This design was run with modified .lib files in place of the original ASAP7 PDK's. Gate delays, capacitances and power were changed (see the excerpt below), so these are not the results of the original ASAP7. The PDK's .lef, .gds and wire RC files are unchanged.

==> config.mk <==
export PLATFORM = asap7
export DESIGN_NAME = centroid_accumulator_flat
export DESIGN_NICKNAME = d
export VERILOG_FILES = /design/src/rtl/centroid_accumulator_pkg.sv /design/src/rtl/centroid_accumulator_if.sv /design/src/rtl/centroid_accumulator_seq_divider.sv /design/src/rtl/centroid_accumulator.sv /design/src/flat_wrapper.sv
export SDC_FILE = /design/constraint.sdc
export NUM_CORES = 2
export LEC_CHECK = 0
export BC_NLDM_LIB_FILES = /design/modified/asap7sc7p5t_AO_RVT_FF_nldm_211120.lib /design/modified/asap7sc7p5t_INVBUF_RVT_FF_nldm_220122.lib /design/modified/asap7sc7p5t_OA_RVT_FF_nldm_211120.lib /design/modified/asap7sc7p5t_SIMPLE_RVT_FF_nldm_211120.lib /design/modified/asap7sc7p5t_SEQ_RVT_FF_nldm_220123.lib
export BUFFER_PORTS_ARGS = -buffer_cell BUFx2_ASAP7_75t_R
export CAP_MARGIN = 20
export CORE_MARGIN = 1.2
export CORE_UTILIZATION = 45
export CORNER = BC
export DETAILED_ROUTE_END_ITERATION = 7
export SYNTH_ARGS = -nofsm -noshare
export SYNTH_HDL_FRONTEND = slang
export SYNTH_SLANG_ARGS = --single-unit
export TNS_END_PERCENT = 30
==> constraint.sdc <==
# times in ps, capacitances in fF
create_clock -name clk -period 2310 [get_ports clk]
set_input_delay 693 -clock clk [delete_from_list [all_inputs] [get_ports clk]]
set_output_delay 693 -clock clk [all_outputs]
set_load 5 [all_outputs]
==> src/rtl/centroid_accumulator_pkg.sv <==
// Shared sizes, types and state encoding for the k-means centroid accumulator.
// Imported by the interface, the sequential divider and the top.
package centroid_accumulator_pkg;

  localparam int N_CORES = 16;
  localparam int IDX_W   = 4;
  localparam int COORD_W = 8;
  localparam int CNT_W   = 12;
  localparam int SUM_W   = COORD_W + CNT_W;
  localparam int STEP_W  = 5;

  typedef logic [IDX_W-1:0]   idx_t;
  typedef logic [COORD_W-1:0] coord_t;
  typedef logic [CNT_W-1:0]   cnt_t;
  typedef logic [SUM_W-1:0]   sum_t;
  typedef logic [STEP_W-1:0]  step_t;

  typedef enum logic [1:0] {
    ST_ACCUM = 2'd0,
    ST_DIV   = 2'd1,
    ST_EMIT  = 2'd2
  } state_e;

  localparam idx_t  LAST_IDX  = idx_t'(N_CORES - 1);
  localparam cnt_t  CNT_ONE   = cnt_t'(1);
  localparam step_t STEP_ONE  = step_t'(1);
  localparam step_t STEP_LAST = step_t'(SUM_W);

  function automatic sum_t widen_coord(input coord_t c);
    return {{(SUM_W - COORD_W){1'b0}}, c};
  endfunction

  // A saturated counter refuses further members for the rest of the epoch.
  function automatic logic cnt_full(input cnt_t c);
    return &c;
  endfunction

endpackage

==> src/rtl/centroid_accumulator_if.sv <==
// Point-in / centroid-out bundle of the accumulator, with the upstream/consumer
// side as master and the accumulator itself as slave.
interface centroid_accumulator_if;
  import centroid_accumulator_pkg::*;

  logic   pt_valid;
  logic   pt_ready;
  coord_t pt_x;
  coord_t pt_y;
  idx_t   pt_core;
  logic   epoch_done;
  logic   cen_valid;
  logic   cen_ready;
  idx_t   cen_idx;
  coord_t cen_x;
  coord_t cen_y;
  logic   cen_empty;
  logic   busy;
  logic   acc_ovf;

  modport master (
    output pt_valid, pt_x, pt_y, pt_core, epoch_done, cen_ready,
    input  pt_ready, cen_valid, cen_idx, cen_x, cen_y, cen_empty, busy, acc_ovf
  );

  modport slave (
    input  pt_valid, pt_x, pt_y, pt_core, epoch_done, cen_ready,
    output pt_ready, cen_valid, cen_idx, cen_x, cen_y, cen_empty, busy, acc_ovf
  );

endinterface

==> src/rtl/centroid_accumulator_seq_divider.sv <==
// Restoring divider, one quotient bit per cycle. done pulses exactly SUM_W+1
// cycles after the start cycle; only the low COORD_W quotient bits leave.
module seq_divider
  import centroid_accumulator_pkg::*;
(
  input  logic   clk,
  input  logic   rst_n,
  input  logic   start,
  input  sum_t   dividend,
  input  cnt_t   divisor,
  output logic   done,
  output coord_t quotient
);

  sum_t  quo_q, quo_d;
  cnt_t  rem_q, rem_d;
  cnt_t  dvs_q, dvs_d;
  step_t step_q, step_d;
  logic  run_q, run_d;
  logic  done_q, done_d;

  logic [CNT_W:0] shift_s;
  logic [CNT_W:0] diff_s;

  // One restoring step per cycle; the borrow bit of diff_s decides restore.
  always_comb begin
    shift_s = {rem_q, quo_q[SUM_W-1]};
    diff_s  = shift_s - {1'b0, dvs_q};
    quo_d   = quo_q;
    rem_d   = rem_q;
    dvs_d   = dvs_q;
    step_d  = step_q;
    run_d   = run_q;
    done_d  = 1'b0;
    if (start) begin
      quo_d  = dividend;
      rem_d  = '0;
      dvs_d  = divisor;
      step_d = STEP_LAST;
      run_d  = 1'b1;
    end else if (run_q) begin
      if (diff_s[CNT_W]) begin
        rem_d = shift_s[CNT_W-1:0];
        quo_d = {quo_q[SUM_W-2:0], 1'b0};
      end else begin
        rem_d = diff_s[CNT_W-1:0];
        quo_d = {quo_q[SUM_W-2:0], 1'b1};
      end
      step_d = step_q - STEP_ONE;
      if (step_q == STEP_ONE) begin
        run_d  = 1'b0;
        done_d = 1'b1;
      end else begin
        run_d  = 1'b1;
      end
    end else begin
      run_d = 1'b0;
    end
  end

  // Divider state registers.
  always_ff @(posedge clk or negedge rst_n) begin
    if (!rst_n) begin
      quo_q  <= '0;
      rem_q  <= '0;
      dvs_q  <= '0;
      step_q <= '0;
      run_q  <= 1'b0;
      done_q <= 1'b0;
    end else begin
      quo_q  <= quo_d;
      rem_q  <= rem_d;
      dvs_q  <= dvs_d;
      step_q <= step_d;
      run_q  <= run_d;
      done_q <= done_d;
    end
  end

  assign done     = done_q;
  assign quotient = quo_q[COORD_W-1:0];

endmodule

==> src/rtl/centroid_accumulator.sv <==
// K-means update stage: accumulates tagged points per core, then on epoch end
// divides sums by counts and streams the N_CORES new centroids in index order.
module centroid_accumulator
  import centroid_accumulator_pkg::*;
(
  input  logic                  clk,
  input  logic                  rst_n,
  centroid_accumulator_if.slave bus
);

  logic   rst_meta_q, rst_sync_q;
  state_e state_q, state_d;
  idx_t   idx_q, idx_d;
  logic   wait_q, wait_d;
  logic   cen_valid_q, cen_valid_d;
  idx_t   cen_idx_q, cen_idx_d;
  coord_t cen_x_q, cen_x_d;
  coord_t cen_y_q, cen_y_d;
  logic   cen_empty_q, cen_empty_d;
  logic   ovf_q, ovf_d;
  sum_t   sum_x_q [N_CORES];
  sum_t   sum_x_d [N_CORES];
  sum_t   sum_y_q [N_CORES];
  sum_t   sum_y_d [N_CORES];
  cnt_t   cnt_q   [N_CORES];
  cnt_t   cnt_d   [N_CORES];

  logic   div_start_s;
  logic   done_x_s, done_y_s;
  coord_t quo_x_s, quo_y_s;

  // Reset asserts asynchronously but is released on a clock edge.
  always_ff @(posedge clk or negedge rst_n) begin
    if (!rst_n) begin
      rst_meta_q <= 1'b0;
      rst_sync_q <= 1'b0;
    end else begin
      rst_meta_q <= 1'b1;
      rst_sync_q <= rst_meta_q;
    end
  end

  seq_divider u_div_x (
    .clk      (clk),
    .rst_n    (rst_sync_q),
    .start    (div_start_s),
    .dividend (sum_x_q[idx_q]),
    .divisor  (cnt_q[idx_q]),
    .done     (done_x_s),
    .quotient (quo_x_s)
  );

  seq_divider u_div_y (
    .clk      (clk),
    .rst_n    (rst_sync_q),
    .start    (div_start_s),
    .dividend (sum_y_q[idx_q]),
    .divisor  (cnt_q[idx_q]),
    .done     (done_y_s),
    .quotient (quo_y_s)
  );

  // Next-state logic for the FSM, accumulators and registered centroid outputs.
  always_comb begin
    state_d     = state_q;
    idx_d       = idx_q;
    wait_d      = wait_q;
    cen_valid_d = cen_valid_q;
    cen_idx_d   = cen_idx_q;
    cen_x_d     = cen_x_q;
    cen_y_d     = cen_y_q;
    cen_empty_d = cen_empty_q;
    ovf_d       = ovf_q;
    sum_x_d     = sum_x_q;
    sum_y_d     = sum_y_q;
    cnt_d       = cnt_q;
    div_start_s = 1'b0;
    case (state_q)
      ST_ACCUM: begin
        if (bus.pt_valid) begin
          if (cnt_full(cnt_q[bus.pt_core])) begin
            ovf_d = 1'b1;
          end else begin
            sum_x_d[bus.pt_core] = sum_x_q[bus.pt_core] + widen_coord(bus.pt_x);
            sum_y_d[bus.pt_core] = sum_y_q[bus.pt_core] + widen_coord(bus.pt_y);
            cnt_d[bus.pt_core]   = cnt_q[bus.pt_core] + CNT_ONE;
          end
        end else begin
          ovf_d = ovf_q;
        end
        if (bus.epoch_done) begin
          state_d = ST_DIV;
          idx_d   = '0;
          wait_d  = 1'b0;
        end else begin
          state_d = ST_ACCUM;
        end
      end
      ST_DIV: begin
        if (!wait_q) begin
          if (cnt_q[idx_q] == '0) begin
            cen_valid_d = 1'b1;
            cen_idx_d   = idx_q;
            cen_x_d     = '0;
            cen_y_d     = '0;
            cen_empty_d = 1'b1;
            state_d     = ST_EMIT;
          end else begin
            div_start_s = 1'b1;
            wait_d      = 1'b1;
          end
        end else if (done_x_s && done_y_s) begin
          wait_d      = 1'b0;
          cen_valid_d = 1'b1;
          cen_idx_d   = idx_q;
          cen_x_d     = quo_x_s;
          cen_y_d     = quo_y_s;
          cen_empty_d = 1'b0;
          state_d     = ST_EMIT;
        end else begin
          wait_d = 1'b1;
        end
      end
      ST_EMIT: begin
        if (bus.cen_ready) begin
          sum_x_d[idx_q] = '0;
          sum_y_d[idx_q] = '0;
          cnt_d[idx_q]   = '0;
          cen_valid_d    = 1'b0;
          if (idx_q == LAST_IDX) begin
            state_d = ST_ACCUM;
          end else begin
            idx_d   = idx_q + 4'd1;
            state_d = ST_DIV;
          end
        end else begin
          cen_valid_d = 1'b1;
        end
      end
      default: begin
        state_d     = ST_ACCUM;
        cen_valid_d = 1'b0;
        wait_d      = 1'b0;
      end
    endcase
  end

  // FSM, per-core accumulators and registered outputs.
  always_ff @(posedge clk or negedge rst_sync_q) begin
    if (!rst_sync_q) begin
      state_q     <= ST_ACCUM;
      idx_q       <= '0;
      wait_q      <= 1'b0;
      cen_valid_q <= 1'b0;
      cen_idx_q   <= '0;
      cen_x_q     <= '0;
      cen_y_q     <= '0;
      cen_empty_q <= 1'b0;
      ovf_q       <= 1'b0;
      for (int i = 0; i < N_CORES; i++) begin
        sum_x_q[i] <= '0;
        sum_y_q[i] <= '0;
        cnt_q[i]   <= '0;
      end
    end else begin
      state_q     <= state_d;
      idx_q       <= idx_d;
      wait_q      <= wait_d;
      cen_valid_q <= cen_valid_d;
      cen_idx_q   <= cen_idx_d;
      cen_x_q     <= cen_x_d;
      cen_y_q     <= cen_y_d;
      cen_empty_q <= cen_empty_d;
      ovf_q       <= ovf_d;
      sum_x_q     <= sum_x_d;
      sum_y_q     <= sum_y_d;
      cnt_q       <= cnt_d;
    end
  end

  assign bus.pt_ready  = (state_q == ST_ACCUM);
  assign bus.busy      = (state_q != ST_ACCUM);
  assign bus.cen_valid = cen_valid_q;
  assign bus.cen_idx   = cen_idx_q;
  assign bus.cen_x     = cen_x_q;
  assign bus.cen_y     = cen_y_q;
  assign bus.cen_empty = cen_empty_q;
  assign bus.acc_ovf   = ovf_q;

endmodule
==> src/flat_wrapper.sv <==
// flat-port wrapper written by rule: the top's interface ports become plain ports
module centroid_accumulator_flat import centroid_accumulator_pkg::*;
  (clk, rst_n, bus_pt_valid, bus_pt_x, bus_pt_y, bus_pt_core, bus_epoch_done, bus_cen_ready, bus_pt_ready, bus_cen_valid, bus_cen_idx, bus_cen_x, bus_cen_y, bus_cen_empty, bus_busy, bus_acc_ovf);
  centroid_accumulator_if bus_i ();
  input  logic clk;
  input  logic rst_n;
  input wire logic [$bits(bus_i.pt_valid)-1:0] bus_pt_valid;
  input wire logic [$bits(bus_i.pt_x)-1:0] bus_pt_x;
  input wire logic [$bits(bus_i.pt_y)-1:0] bus_pt_y;
  input wire logic [$bits(bus_i.pt_core)-1:0] bus_pt_core;
  input wire logic [$bits(bus_i.epoch_done)-1:0] bus_epoch_done;
  input wire logic [$bits(bus_i.cen_ready)-1:0] bus_cen_ready;
  output wire logic [$bits(bus_i.pt_ready)-1:0] bus_pt_ready;
  output wire logic [$bits(bus_i.cen_valid)-1:0] bus_cen_valid;
  output wire logic [$bits(bus_i.cen_idx)-1:0] bus_cen_idx;
  output wire logic [$bits(bus_i.cen_x)-1:0] bus_cen_x;
  output wire logic [$bits(bus_i.cen_y)-1:0] bus_cen_y;
  output wire logic [$bits(bus_i.cen_empty)-1:0] bus_cen_empty;
  output wire logic [$bits(bus_i.busy)-1:0] bus_busy;
  output wire logic [$bits(bus_i.acc_ovf)-1:0] bus_acc_ovf;
  assign bus_i.pt_valid = bus_pt_valid;
  assign bus_i.pt_x = bus_pt_x;
  assign bus_i.pt_y = bus_pt_y;
  assign bus_i.pt_core = bus_pt_core;
  assign bus_i.epoch_done = bus_epoch_done;
  assign bus_i.cen_ready = bus_cen_ready;
  assign bus_pt_ready = bus_i.pt_ready;
  assign bus_cen_valid = bus_i.cen_valid;
  assign bus_cen_idx = bus_i.cen_idx;
  assign bus_cen_x = bus_i.cen_x;
  assign bus_cen_y = bus_i.cen_y;
  assign bus_cen_empty = bus_i.cen_empty;
  assign bus_busy = bus_i.busy;
  assign bus_acc_ovf = bus_i.acc_ovf;
  centroid_accumulator u_core (.clk(clk), .rst_n(rst_n), .bus(bus_i));
endmodule
==> asap7_excerpts/config.mk <==
# From asap7/config.mk (excerpt)
# A value set with ?= is a default, which the design's own settings replace.
export DONT_USE_CELLS          = *x1p*_ASAP7* *xp*_ASAP7*
export DONT_USE_CELLS          += SDF* ICG*
export IO_PLACER_H             ?= M4
export IO_PLACER_V             ?= M5
export MIN_ROUTING_LAYER       ?= M2
export MIN_CLK_ROUTING_LAYER   ?= M4
export MAX_ROUTING_LAYER       ?= M7
==> asap7_excerpts/tech.lef <==
# From asap7/lef/asap7_tech_1x_201209.lef (excerpt)
LAYER M2
  TYPE ROUTING ;
  DIRECTION HORIZONTAL ;
  WIDTH 0.018 ;
  PITCH 0.045 0.036 ;
END M2
LAYER M3
  TYPE ROUTING ;
  DIRECTION VERTICAL ;
  PITCH 0.036 ;
  WIDTH 0.018 ;
END M3
LAYER M4
  TYPE ROUTING ;
  DIRECTION HORIZONTAL ;
  PITCH 0.048 ;
  WIDTH 0.024 ;
END M4
LAYER M5
  TYPE ROUTING ;
  DIRECTION VERTICAL ;
  PITCH 0.048 ;
  WIDTH 0.024 ;
END M5
LAYER M6
  TYPE ROUTING ;
  DIRECTION HORIZONTAL ;
  PITCH 0.064 ;
  WIDTH 0.032 ;
END M6
LAYER M7
  TYPE ROUTING ;
  DIRECTION VERTICAL ;
  PITCH 0.064 ;
  WIDTH 0.032 ;
  TYPE ROUTING ;
  DIRECTION VERTICAL ;
END M7
# From asap7/lef/asap7sc7p5t_28_R_1x_220121a.lef (excerpt)
SITE asap7sc7p5t
  CLASS CORE ;
  SIZE 0.054 BY 0.270 ;
END asap7sc7p5t
==> asap7_excerpts/setRC.tcl <==
# From asap7/setRC.tcl (excerpt)
# Resistance in kohm and capacitance in fF, per um of wire. Final timing uses extracted values instead.
set_layer_rc -layer M2 -resistance 4.62311E-02 -capacitance 1.84542E-01
set_layer_rc -layer M3 -resistance 3.63251E-02 -capacitance 1.53955E-01
set_layer_rc -layer M4 -resistance 2.03083E-02 -capacitance 1.89434E-01
set_layer_rc -layer M5 -resistance 1.93005E-02 -capacitance 1.71593E-01
set_layer_rc -layer M6 -resistance 1.18619E-02 -capacitance 1.76146E-01
set_layer_rc -layer M7 -resistance 1.25311E-02 -capacitance 1.47030E-01
set_wire_rc -signal -resistance 3.23151E-02 -capacitance 1.73323E-01
set_wire_rc -clock -resistance 5.13971E-02 -capacitance 1.44549E-01
==> asap7_excerpts/modified/cells.lib <==
/* Modified .lib (not the original ASAP7 values) */
/* An excerpt, not the whole library; the values are the modified ones that the flow read. It holds,
   for a selection of cell families, the type with the most total area after synthesis. Some cells
   of the worst setup path after synthesis are included. Delay tables are given for some arcs of
   that path, cut to the rows and columns near its slews and loads. Where several tables fit an
   arc's edges, the slowest sets its delay; tables that set no delay on this path are left out. The
   other tables are samples, cut to their first index points. Units and nominal conditions, the same
   in each file, are given once. Other cells, attributes and tables are omitted. */
/* /design/modified/asap7sc7p5t_AO_RVT_FF_nldm_211120.lib (modified) */
library (asap7sc7p5t_AO_RVT_FF_nldm_211120) {
  delay_model : table_lookup;
  capacitive_load_unit (1,ff);
  leakage_power_unit : "1pW";
  time_unit : "1ps";
  voltage_unit : "1V";
  nom_voltage : 0.77;
  lu_table_template (delay_template_7x7_x1) {
    variable_1 : input_net_transition;
    variable_2 : total_output_net_capacitance;
  }
  cell (AO21x1_ASAP7_75t_R) {
    area : 0.08748;
    leakage_power () {
      value : 72.9934;
    }
    pin (Y) {
      direction : output;
      function : "(A1 * A2) + (B)";
    }
    pin (A1) {
      direction : input;
      capacitance : 0.471206;
    }
    pin (A2) {
      direction : input;
      capacitance : 0.481971;
    }
    pin (B) {
      direction : input;
      capacitance : 0.482192;
    }
  }
  cell (AOI21x1_ASAP7_75t_R) {
    area : 0.11664;
    pin (Y) {
      direction : output;
      function : "(!A1 * !B) + (!A2 * !B)";
      timing () {
        related_pin : "A2";
        timing_sense : negative_unate;
        timing_type : combinational;
        cell_rise (delay_template_7x7_x1) {
          index_1 ("5, 10");
          index_2 ("1.44, 2.88");
          values ( \
            "11.703, 16.2925", \
            "13.2219, 17.8074" \
          );
        }
      }
    }
    pin (A1) {
      direction : input;
      capacitance : 0.94224;
    }
    pin (A2) {
      direction : input;
      capacitance : 0.828225;
    }
    pin (B) {
      direction : input;
      capacitance : 0.943631;
    }
  }
}
/* /design/modified/asap7sc7p5t_INVBUF_RVT_FF_nldm_220122.lib (modified) */
library (asap7sc7p5t_INVBUF_RVT_FF_nldm_211120) {
  lu_table_template (delay_template_7x7_x1) {
    variable_1 : input_net_transition;
    variable_2 : total_output_net_capacitance;
  }
  cell (BUFx2_ASAP7_75t_R) {
    area : 0.0729;
    leakage_power () {
      value : 60.885;
    }
    pin (Y) {
      direction : output;
      function : "A";
    }
    pin (A) {
      direction : input;
      capacitance : 0.490486;
    }
  }
  cell (BUFx3_ASAP7_75t_R) {
    area : 0.08748;
    pin (Y) {
      direction : output;
      function : "A";
      timing () {
        related_pin : "A";
        timing_sense : positive_unate;
        timing_type : combinational;
        cell_fall (delay_template_7x7_x1) {
          index_1 ("10, 20, 40");
          index_2 ("1.44, 2.88, 5.76, 11.52, 23.04");
          values ( \
            "20.6838, 23.1012, 27.1656, 34.365, 47.9999", \
            "25.3102, 27.7219, 31.794, 39.0126, 52.6365", \
            "32.1853, 34.7903, 39.0429, 46.4036, 60.0921" \
          );
        }
      }
    }
    pin (A) {
      direction : input;
      capacitance : 0.589486;
    }
  }
  cell (INVx1_ASAP7_75t_R) {
    area : 0.04374;
    leakage_power () {
      value : 33.9208;
    }
    pin (Y) {
      direction : output;
      function : "!A";
      timing () {
        related_pin : "A";
        timing_sense : negative_unate;
        timing_type : combinational;
        cell_fall (delay_template_7x7_x1) {
          index_1 ("20, 40");
          index_2 ("0.72, 1.44, 2.88");
          values ( \
            "11.5342, 15.7483, 22.2563", \
            "14.4941, 20.1759, 28.9762" \
          );
        }
      }
    }
    pin (A) {
      direction : input;
      capacitance : 0.464927;
    }
  }
}
/* /design/modified/asap7sc7p5t_OA_RVT_FF_nldm_211120.lib (modified) */
library (asap7sc7p5t_OA_RVT_FF_nldm_211120) {
  lu_table_template (delay_template_7x7_x1) {
    variable_1 : input_net_transition;
    variable_2 : total_output_net_capacitance;
  }
  power_lut_template (power_template_7x7_x1) {
    variable_1 : input_transition_time;
    variable_2 : total_output_net_capacitance;
  }
  cell (OA21x2_ASAP7_75t_R) {
    area : 0.10206;
    pin (Y) {
      direction : output;
      function : "(A1 * B) + (A2 * B)";
      timing () {
        related_pin : "B";
        timing_sense : positive_unate;
        timing_type : combinational;
        when : "(A1 * A2)";
        cell_fall (delay_template_7x7_x1) {
          index_1 ("5, 10");
          index_2 ("1.44, 2.88");
          values ( \
            "13.0911, 15.2792", \
            "14.842, 17.003" \
          );
        }
      }
    }
    pin (A1) {
      direction : input;
      capacitance : 0.525603;
    }
    pin (A2) {
      direction : input;
      capacitance : 0.551216;
    }
    pin (B) {
      direction : input;
      capacitance : 0.540873;
    }
  }
  cell (OAI22x1_ASAP7_75t_R) {
    area : 0.1458;
    leakage_power () {
      value : 92.4601;
    }
    pin (Y) {
      direction : output;
      function : "(!A1 * !A2) + (!B1 * !B2)";
      internal_power () {
        related_pin : "B2";
        when : "(!A1 * A2 * !B1)";
        rise_power (power_template_7x7_x1) {
          index_1 ("5, 10");
          index_2 ("0.72, 1.44");
          values ( \
            "0.640197, 0.641896", \
            "0.629227, 0.629751" \
          );
        }
      }
    }
    pin (A1) {
      direction : input;
      capacitance : 1.01799;
    }
    pin (A2) {
      direction : input;
      capacitance : 1.13491;
    }
    pin (B1) {
      direction : input;
      capacitance : 0.938731;
    }
    pin (B2) {
      direction : input;
      capacitance : 1.06187;
    }
  }
}
/* /design/modified/asap7sc7p5t_SIMPLE_RVT_FF_nldm_211120.lib (modified) */
library (asap7sc7p5t_SIMPLE_RVT_FF_nldm_250407) {
  lu_table_template (delay_template_7x7) {
    variable_1 : input_net_transition;
    variable_2 : total_output_net_capacitance;
  }
  power_lut_template (power_template_7x7) {
    variable_1 : input_transition_time;
    variable_2 : total_output_net_capacitance;
  }
  cell (AND2x2_ASAP7_75t_R) {
    area : 0.08748;
    pin (Y) {
      direction : output;
      function : "(A * B)";
      timing () {
        related_pin : "A";
        timing_sense : positive_unate;
        timing_type : combinational;
        cell_fall (delay_template_7x7) {
          index_1 ("10, 20, 40, 80");
          index_2 ("1.44, 2.88");
          values ( \
            "21.2718, 24.1825", \
            "25.5623, 28.4743", \
            "32.3553, 35.3958", \
            "41.9766, 45.2709" \
          );
        }
      }
    }
    pin (A) {
      direction : input;
      capacitance : 0.571182;
    }
    pin (B) {
      direction : input;
      capacitance : 0.582781;
    }
  }
  cell (AND3x1_ASAP7_75t_R) {
    area : 0.08748;
    cell_leakage_power : 43.2031;
    leakage_power () {
      value : 43.2031;
    }
    pin (Y) {
      direction : output;
      function : "(A * B * C)";
    }
    pin (A) {
      direction : input;
      capacitance : 0.659855;
    }
    pin (B) {
      direction : input;
      capacitance : 0.618571;
    }
    pin (C) {
      direction : input;
      capacitance : 0.651871;
    }
  }
  cell (MAJx2_ASAP7_75t_R) {
    area : 0.13122;
    cell_leakage_power : 149.593;
    leakage_power () {
      value : 149.593;
    }
    pin (Y) {
      direction : output;
      function : "(A * B) + (A * C) + (B * C)";
      timing () {
        related_pin : "B";
        timing_sense : positive_unate;
        timing_type : combinational;
        when : "(A * !C)";
        cell_fall (delay_template_7x7) {
          index_1 ("10, 20, 40, 80");
          index_2 ("1.44, 2.88, 5.76");
          values ( \
            "20.217, 22.5483, 26.4152", \
            "22.9066, 25.2326, 29.0942", \
            "27.7775, 30.1862, 34.1027", \
            "34.6869, 37.1786, 41.1835" \
          );
        }
      }
    }
    pin (A) {
      direction : input;
      capacitance : 0.673291;
    }
    pin (B) {
      direction : input;
      capacitance : 1.27571;
    }
    pin (C) {
      direction : input;
      capacitance : 1.0986;
    }
  }
  cell (NAND2x1_ASAP7_75t_R) {
    area : 0.08748;
    cell_leakage_power : 54.0369;
    leakage_power () {
      value : 54.0369;
    }
    pin (Y) {
      direction : output;
      function : "(!A) + (!B)";
      timing () {
        related_pin : "A";
        timing_sense : negative_unate;
        timing_type : combinational;
        cell_rise (delay_template_7x7) {
          index_1 ("5, 10");
          index_2 ("0.72, 1.44, 2.88");
          values ( \
            "6.51415, 8.19605, 11.4654", \
            "7.89094, 9.58289, 12.8745" \
          );
        }
      }
      internal_power () {
        related_pin : "B";
        rise_power (power_template_7x7) {
          index_1 ("5, 10");
          index_2 ("0.72, 1.44, 2.88");
          values ( \
            "0.32115, 0.351121, 0.378543", \
            "0.292908, 0.318911, 0.349155" \
          );
        }
      }
    }
    pin (A) {
      direction : input;
      capacitance : 1.04661;
    }
    pin (B) {
      direction : input;
      capacitance : 1.04813;
    }
  }
  cell (NOR2x1_ASAP7_75t_R) {
    area : 0.08748;
    cell_leakage_power : 65.1395;
    leakage_power () {
      value : 65.1395;
    }
    pin (Y) {
      direction : output;
      function : "(!A * !B)";
      timing () {
        related_pin : "A";
        timing_sense : negative_unate;
        timing_type : combinational;
        cell_rise (delay_template_7x7) {
          index_1 ("5, 10");
          index_2 ("0.72, 1.44");
          values ( \
            "10.3653, 13.2512", \
            "12.2271, 15.2051" \
          );
        }
      }
    }
    pin (A) {
      direction : input;
      capacitance : 0.99139;
    }
    pin (B) {
      direction : input;
      capacitance : 1.00481;
    }
  }
  cell (OR3x1_ASAP7_75t_R) {
    area : 0.08748;
    cell_leakage_power : 53.877;
    leakage_power () {
      value : 53.877;
    }
    pin (Y) {
      direction : output;
      function : "(A) + (B) + (C)";
      timing () {
        related_pin : "A";
        timing_sense : positive_unate;
        timing_type : combinational;
        cell_fall (delay_template_7x7) {
          index_1 ("20, 40, 80");
          index_2 ("0.72, 1.44");
          values ( \
            "23.183, 25.8633", \
            "27.8599, 30.6311", \
            "34.8137, 37.641" \
          );
        }
      }
    }
    pin (A) {
      direction : input;
      capacitance : 0.53603;
    }
    pin (B) {
      direction : input;
      capacitance : 0.502813;
    }
    pin (C) {
      direction : input;
      capacitance : 0.52994;
    }
  }
  cell (TIEHIx1_ASAP7_75t_R) {
    area : 0.04374;
    cell_leakage_power : 0.968628;
    leakage_power () {
      value : 0.968628;
    }
    pin (H) {
      direction : output;
      function : "1";
    }
  }
  cell (XNOR2x2_ASAP7_75t_R) {
    area : 0.16038;
    cell_leakage_power : 163.627;
    leakage_power () {
      value : 163.627;
    }
    pin (Y) {
      direction : output;
      function : "(A * B) + (!A * !B)";
      timing () {
        related_pin : "B";
        timing_sense : positive_unate;
        timing_type : combinational;
        when : "A";
        cell_fall (delay_template_7x7) {
          index_1 ("5, 10");
          index_2 ("5.76, 11.52, 23.04");
          values ( \
            "34.7694, 44.8552, 63.6364", \
            "36.2376, 46.3272, 65.1277" \
          );
        }
      }
    }
    pin (A) {
      direction : input;
      capacitance : 0.822502;
    }
    pin (B) {
      direction : input;
      capacitance : 0.770898;
    }
  }
}
/* /design/modified/asap7sc7p5t_SEQ_RVT_FF_nldm_220123.lib (modified) */
library (asap7sc7p5t_SEQ_RVT_FF_nldm_220123) {
  lu_table_template (delay_template_7x7) {
    variable_1 : input_net_transition;
    variable_2 : total_output_net_capacitance;
  }
  power_lut_template (passive_power_template_7x1) {
    variable_1 : input_transition_time;
  }
  cell (DFFASRHQNx1_ASAP7_75t_R) {
    area : 0.37908;
    leakage_power () {
      value : 202.111;
    }
    pin (QN) {
      direction : output;
      function : "IQN";
      timing () {
        related_pin : "CLK";
        timing_sense : non_unate;
        timing_type : rising_edge;
        cell_rise (delay_template_7x7) {
          index_1 ("5, 10, 20");
          index_2 ("0.72, 1.44, 2.88");
          values ( \
            "35.4661, 38.8568, 44.4532", \
            "36.9206, 40.321, 45.9201", \
            "39.5201, 42.9208, 48.5195" \
          );
        }
      }
    }
    pin (CLK) {
      direction : input;
      capacitance : 0.342143;
      internal_power () {
        when : "(!D * !RESETN * !SETN * !QN)";
        rise_power (passive_power_template_7x1) {
          index_1 ("5, 10, 20");
          values ( \
            "0.45492, 0.448338, 0.441962" \
          );
        }
      }
    }
    pin (D) {
      direction : input;
      capacitance : 0.423932;
    }
    pin (RESETN) {
      direction : input;
      capacitance : 0.545978;
    }
    pin (SETN) {
      direction : input;
      capacitance : 0.791833;
    }
    ff (IQN,IQNN) {
      clear : "!SETN";
      clocked_on : "CLK";
      next_state : "!D";
      preset : "!RESETN";
    }
  }
}
# results with the modified .lib
Use of the excerpt's cells after synthesis:

Cells by type
* DFFASRHQNx1: count 954, total area 361.642 um2
* OAI22x1: count 775, total area 112.995 um2
* NAND2x1: count 725, total area 63.423 um2
* AO21x1: count 398, total area 34.817 um2
* BUFx2: count 423, total area 30.837 um2
* INVx1: count 624, total area 27.294 um2
* OR3x1: count 305, total area 26.681 um2
* NOR2x1: count 251, total area 21.957 um2
* BUFx3: count 143, total area 12.510 um2
* AND3x1: count 142, total area 12.422 um2
* OA21x2: count 114, total area 11.635 um2
* XNOR2x2: count 70, total area 11.227 um2
* AND2x2: count 76, total area 6.648 um2
* MAJx2: count 32, total area 4.199 um2
* AOI21x1: count 17, total area 1.983 um2
* TIEHIx1: count 1, total area 0.044 um2
* types not in the excerpt (30): count 1014, total area 121.539 um2
* all cells: count 6064, total area 861.853 um2

Worst setup path after synthesis, arc by arc:

Ideal clock, no wire load.

* kind: input port to flip-flop
* input arrival: 693.0 ps

Arc by arc
* BUFx3: timing arc A->Y, transitions rise->rise, input slew 0.0 ps, fanout 9, load capacitance 5.33 fF, arc delay 21.4 ps
* INVx1: timing arc A->Y, transitions rise->fall, input slew 20.7 ps, fanout 5, load capacitance 2.80 fF, arc delay 22.1 ps
* BUFx2: timing arc A->Y, transitions fall->fall, input slew 27.9 ps, fanout 10, load capacitance 5.25 fF, arc delay 38.2 ps
* BUFx3: timing arc A->Y, transitions fall->fall, input slew 24.8 ps, fanout 10, load capacitance 5.43 fF, arc delay 33.1 ps
* BUFx2: timing arc A->Y, transitions fall->fall, input slew 19.0 ps, fanout 10, load capacitance 4.88 fF, arc delay 34.1 ps
* OR3x1: timing arc A->Y, transitions fall->fall, input slew 23.0 ps, fanout 1, load capacitance 0.53 fF, arc delay 23.2 ps
* OA21x2: timing arc B->Y, transitions fall->fall, input slew 8.2 ps, fanout 1, load capacitance 0.83 fF, arc delay 13.3 ps
* AOI21x1: timing arc A2->Y, transitions fall->rise, input slew 7.3 ps, fanout 2, load capacitance 2.78 fF, arc delay 16.7 ps
* FAx1: timing arc CI->CON, transitions rise->fall, input slew 28.3 ps, fanout 2, load capacitance 2.09 fF, arc delay 21.6 ps
* MAJx2: timing arc B->Y, transitions fall->fall, input slew 30.8 ps, fanout 3, load capacitance 1.51 fF, arc delay 25.6 ps
* OA211x2: timing arc A1->Y, transitions fall->fall, input slew 8.5 ps, fanout 2, load capacitance 1.03 fF, arc delay 23.4 ps
* OA211x2: timing arc B->Y, transitions fall->fall, input slew 10.7 ps, fanout 1, load capacitance 0.41 fF, arc delay 26.6 ps
* AO221x1: timing arc C->Y, transitions fall->fall, input slew 9.1 ps, fanout 1, load capacitance 0.59 fF, arc delay 26.6 ps
* BUFx3: timing arc A->Y, transitions fall->fall, input slew 10.2 ps, fanout 9, load capacitance 6.98 fF, arc delay 28.8 ps
* AND2x2: timing arc A->Y, transitions fall->fall, input slew 22.1 ps, fanout 1, load capacitance 0.70 fF, arc delay 24.8 ps
* XNOR2x2: timing arc B->Y, transitions fall->fall, input slew 7.5 ps, fanout 7, load capacitance 7.42 fF, arc delay 38.4 ps
* BUFx6f: timing arc A->Y, transitions fall->fall, input slew 31.6 ps, fanout 10, load capacitance 10.26 fF, arc delay 34.3 ps
* OAI22x1: timing arc B2->Y, transitions fall->rise, input slew 19.3 ps, fanout 1, load capacitance 0.42 fF, arc delay 12.9 ps

* data arrival time: 1158.0 ps
* required time: 2294.8 ps
* path slack: 1136.9 ps

# results with the modified .lib
==> results_dict.tcl <==
set metrics [dict create \
    status "finished, violations left" \
    violations "max-slew violations" \
    row_count 161 \
    synth_area_per_cell_um2 0.142 \
    async_reset_ff_share_pct 100 \
    clkTransAtPathRegs_ps 17 \
    nNetsFinal 6644 \
    first_global_vias 54844 \
    multiInputGateArea_um2 425 \
    hold_class "flip-flop to flip-flop" \
    dp.cells 6953 \
    p_int_mw 1.20 \
    cp_max_fo 87 \
    ant_nets 0 \
    via_per_inst 9.49 \
    max-slew-margin-rel_pct -2.87 \
    cts_resized 0 \
    ys_top_cells_by_count "954 x DFFASRHQNx1, 775 x OAI22x1, 725 x NAND2x1" \
    slowest_delay_ps 132 \
    synth_top_area_share_pct 42.0 \
    yosysWarnings 1 \
    p_clk_share_pct 42.2 \
    stdcell_count 7055 \
    worstPathRequired_ps 2404 \
    placed_area_um2 881 \
    initial_utilization_pct 45.4 \
    synth_area_um2 862 \
    htreeDepth 2 \
    fin_worst_skew_ps 11.6 \
    grt_pass1_wl_um 37500 \
    synth.most_common_cell "DFFASRHQNx1" \
    grt_max_degree 121 \
    cts_buffers 55 \
    ys_seq_area_share_pct 42.0 \
    hpwl_um 15100 \
    crit_slowest_cell "NOR2x2" \
    cts_setup_buffers 0 \
    nFillCells 9666 \
    ys_types 46 \
    cp_num_buf_inv 4 \
    path_cells "BUFx8 > BUFx6f > BUFx6f > NAND2x1 > OA211x2 > OR3x1 > AND4x1 > AND4x1 > AND4x1 > AO21x1 > OAI21x1 > NAND2x1 > NOR2x2 > BUFx3 > NOR2x1 > AO21x1" \
    utilization_pct 48.1 \
    slew_viol_final 27 \
    ios 50 \
    cts_buffer_depth 3 \
    syn_to_final_growth_pct 5.91 \
    seq_power_share_pct 45.5 \
    drc_errors 0 \
    regArea_um2 362 \
    stdcell_area_um2 913 \
    setup_viol 0 \
    cp-start-kind "input pin" \
    die_width_um 46.2 \
    routed.top_layer "M6" \
    cp.arrival_ps 1682 \
    coreArea_um2 1900 \
    synth_top_cells_by_area "DFFASRHQNx1 42%, OAI22x1 13%, OA211x2 9.7%" \
    irDropWorstVdd_mv 1.81 \
    ys_ff_latch 954 \
    dieArea_um2 2130 \
    pwr-share-comb_pct 12.3 \
    final_hold_viol_count 0 \
    drt_iter0_markers 1929 \
    cts_hold_buf 0 \
    end_kind "flip-flop" \
    p_sw_share_pct 20.7 \
    layout_min_cycle_time_ps 1588 \
    via_count 66929 \
    drtPass1Iterations 6 \
    drive_gt1_share_pct 20.4 \
    wl_m2_um 9290 \
    crit_type "input pin to flip-flop" \
    routedWlPerCell_um 3.83 \
    wl_m4_um 3880 \
    drv_cap 0 \
    power_switching_mw 0.314 \
    gp_congestion 0.582 \
    crit_family "simple AND/OR/NAND/NOR gates" \
    period_share_pct 68.7 \
    yosys.area.top_type "DFFASRHQNx1" \
    grtUsageTotal_pct 14.7 \
    wl_um 27000 \
    power_mw 1.52 \
    p_per_area_nw_per_um2 1660 \
    worst_pin_slew_ps 329 \
    clock_latency_ps 116 \
    cp_common_cell "AND4x1" \
    fmax_ghz 0.630 \
    portBuffers 49 \
    cts_tree "done" \
    grt_overflow 0 \
    rsz0062_at_grt "false" \
    antenna_cells 0 \
    cts-root-buf "BUFx16f" \
    syn_inst 6064 \
    cts_sinks 954 \
    synth-main-ff-cell "DFFASRHQNx1" \
    leakagePower_nw 509 \
    die_h_um 46.2 \
    final.setup.tns_ps 0 \
    m3_length_um 13300 \
]
## power groups by stage
| stage | sequential, mW | combinational, mW | clock [mW] |
|---|---|---|---|
| floorplan | 0.813 | 0.168 | 0 |
| global placement | 0.711 | 0.182 | 0 |
| detailed placement | 0.711 | 0.182 | 0 |
| CTS | 0.690 | 0.182 | 0.643 |
| global route | 0.689 | 0.192 | 0.661 |
| finish | 0.690 | 0.186 | 0.641 |
## per-layer routing
layer / track usage, % / vias to the layer above
M1: - / 21530
M2: 35.3 / 39066
M3: 30.3 / 5964
M4: 4.14 / 365
M5: 2.34 / 4
M6: 0 / 0
M7: 0 / -
## sequential cells by signal (all words and copies together), names as in the netlist, 2 cells and up
signal	count
u_core.u_div_y.step_q	5
u_core.u_div_x.step_q	5
u_core.cnt_q	192
u_core.state_q	2
u_core.u_div_x.dvs_q	12
u_core.sum_y_q	320
u_core.u_div_x.rem_q	12
u_core.sum_x_q	320
u_core.u_div_y.quo_q	20
u_core.u_div_x.quo_q	20
u_core.bus.cen_x	8
u_core.u_div_y.rem_q	12
u_core.idx_q	4
u_core.bus.cen_y	8
u_core.bus.cen_idx	4
## stage by stage
stage          setup WS (ps)  hold slack [ps]
3_3_place_gp             687             32.1
3_5_place_dp             674             32.7
4_1_cts                  795             33.0
5_1_grt                  724             33.4
6_report                 722             32.9
2_1_floorplan            316             31.3
## final cells by class
| class | instances | share of cell area (%) |
|---|---|---|
| tie | 955 | 4.58 |
| clock inverter | 33 | 0.423 |
| tap | 403 | 1.29 |
| sequential | 954 | 39.6 |
| clock buffer | 67 | 2.97 |
| timing repair buffer | 139 | 1.50 |
| multi-input combinational | 3879 | 46.6 |
| inverter | 625 | 3.02 |
## cell usage in the layout (no fill, tap or decap), types with 47 or more instances in the layout
cell,count
AND2x2,76
NAND2x1,724
NOR2x1,251
TIEHIx1,955
INVx1,622
AO21x1,398
OA211x2,720
XNOR2x2,70
AND3x1,131
DFFASRHQNx1,954
OA21x2,114
OAI22x1,775
BUFx2,47
BUFx3,66
BUFx24,57
OR3x1,305
## kinds of logic after synthesis
logic type	count (synthesis)	synth area share [%]
adders and majority gates	42	0.724
other	1	0.00508
buffers and inverters	1230	8.85
AOI/OAI and AO/OA	2121	30.1
and+or+nand+nor	1628	16.7
DFF	954	42.0
xor gates and xnor gates	88	1.64
## path summary, 6_finish.rpt
check	startpoint	end	slack, ps	cells past startpoint
max in group asynchronous	rst_n	u_core.rst_sync_q	1719	1
hold reg to reg	u_core.rst_meta_q	u_core.rst_sync_q	33	1
setup reg to reg	u_core.idx_q[1]	u_core.u_div_y.quo_q[17]	1418	14
min in group asynchronous	u_core.rst_sync_q	u_core.sum_y_q[103]	68	1
hold / removal	u_core.rst_meta_q	u_core.rst_sync_q	33	1
setup / recovery	bus_pt_core[0]	u_core.sum_x_q[139]	722	16
Note: power is estimated with default switching activity, not from simulation.
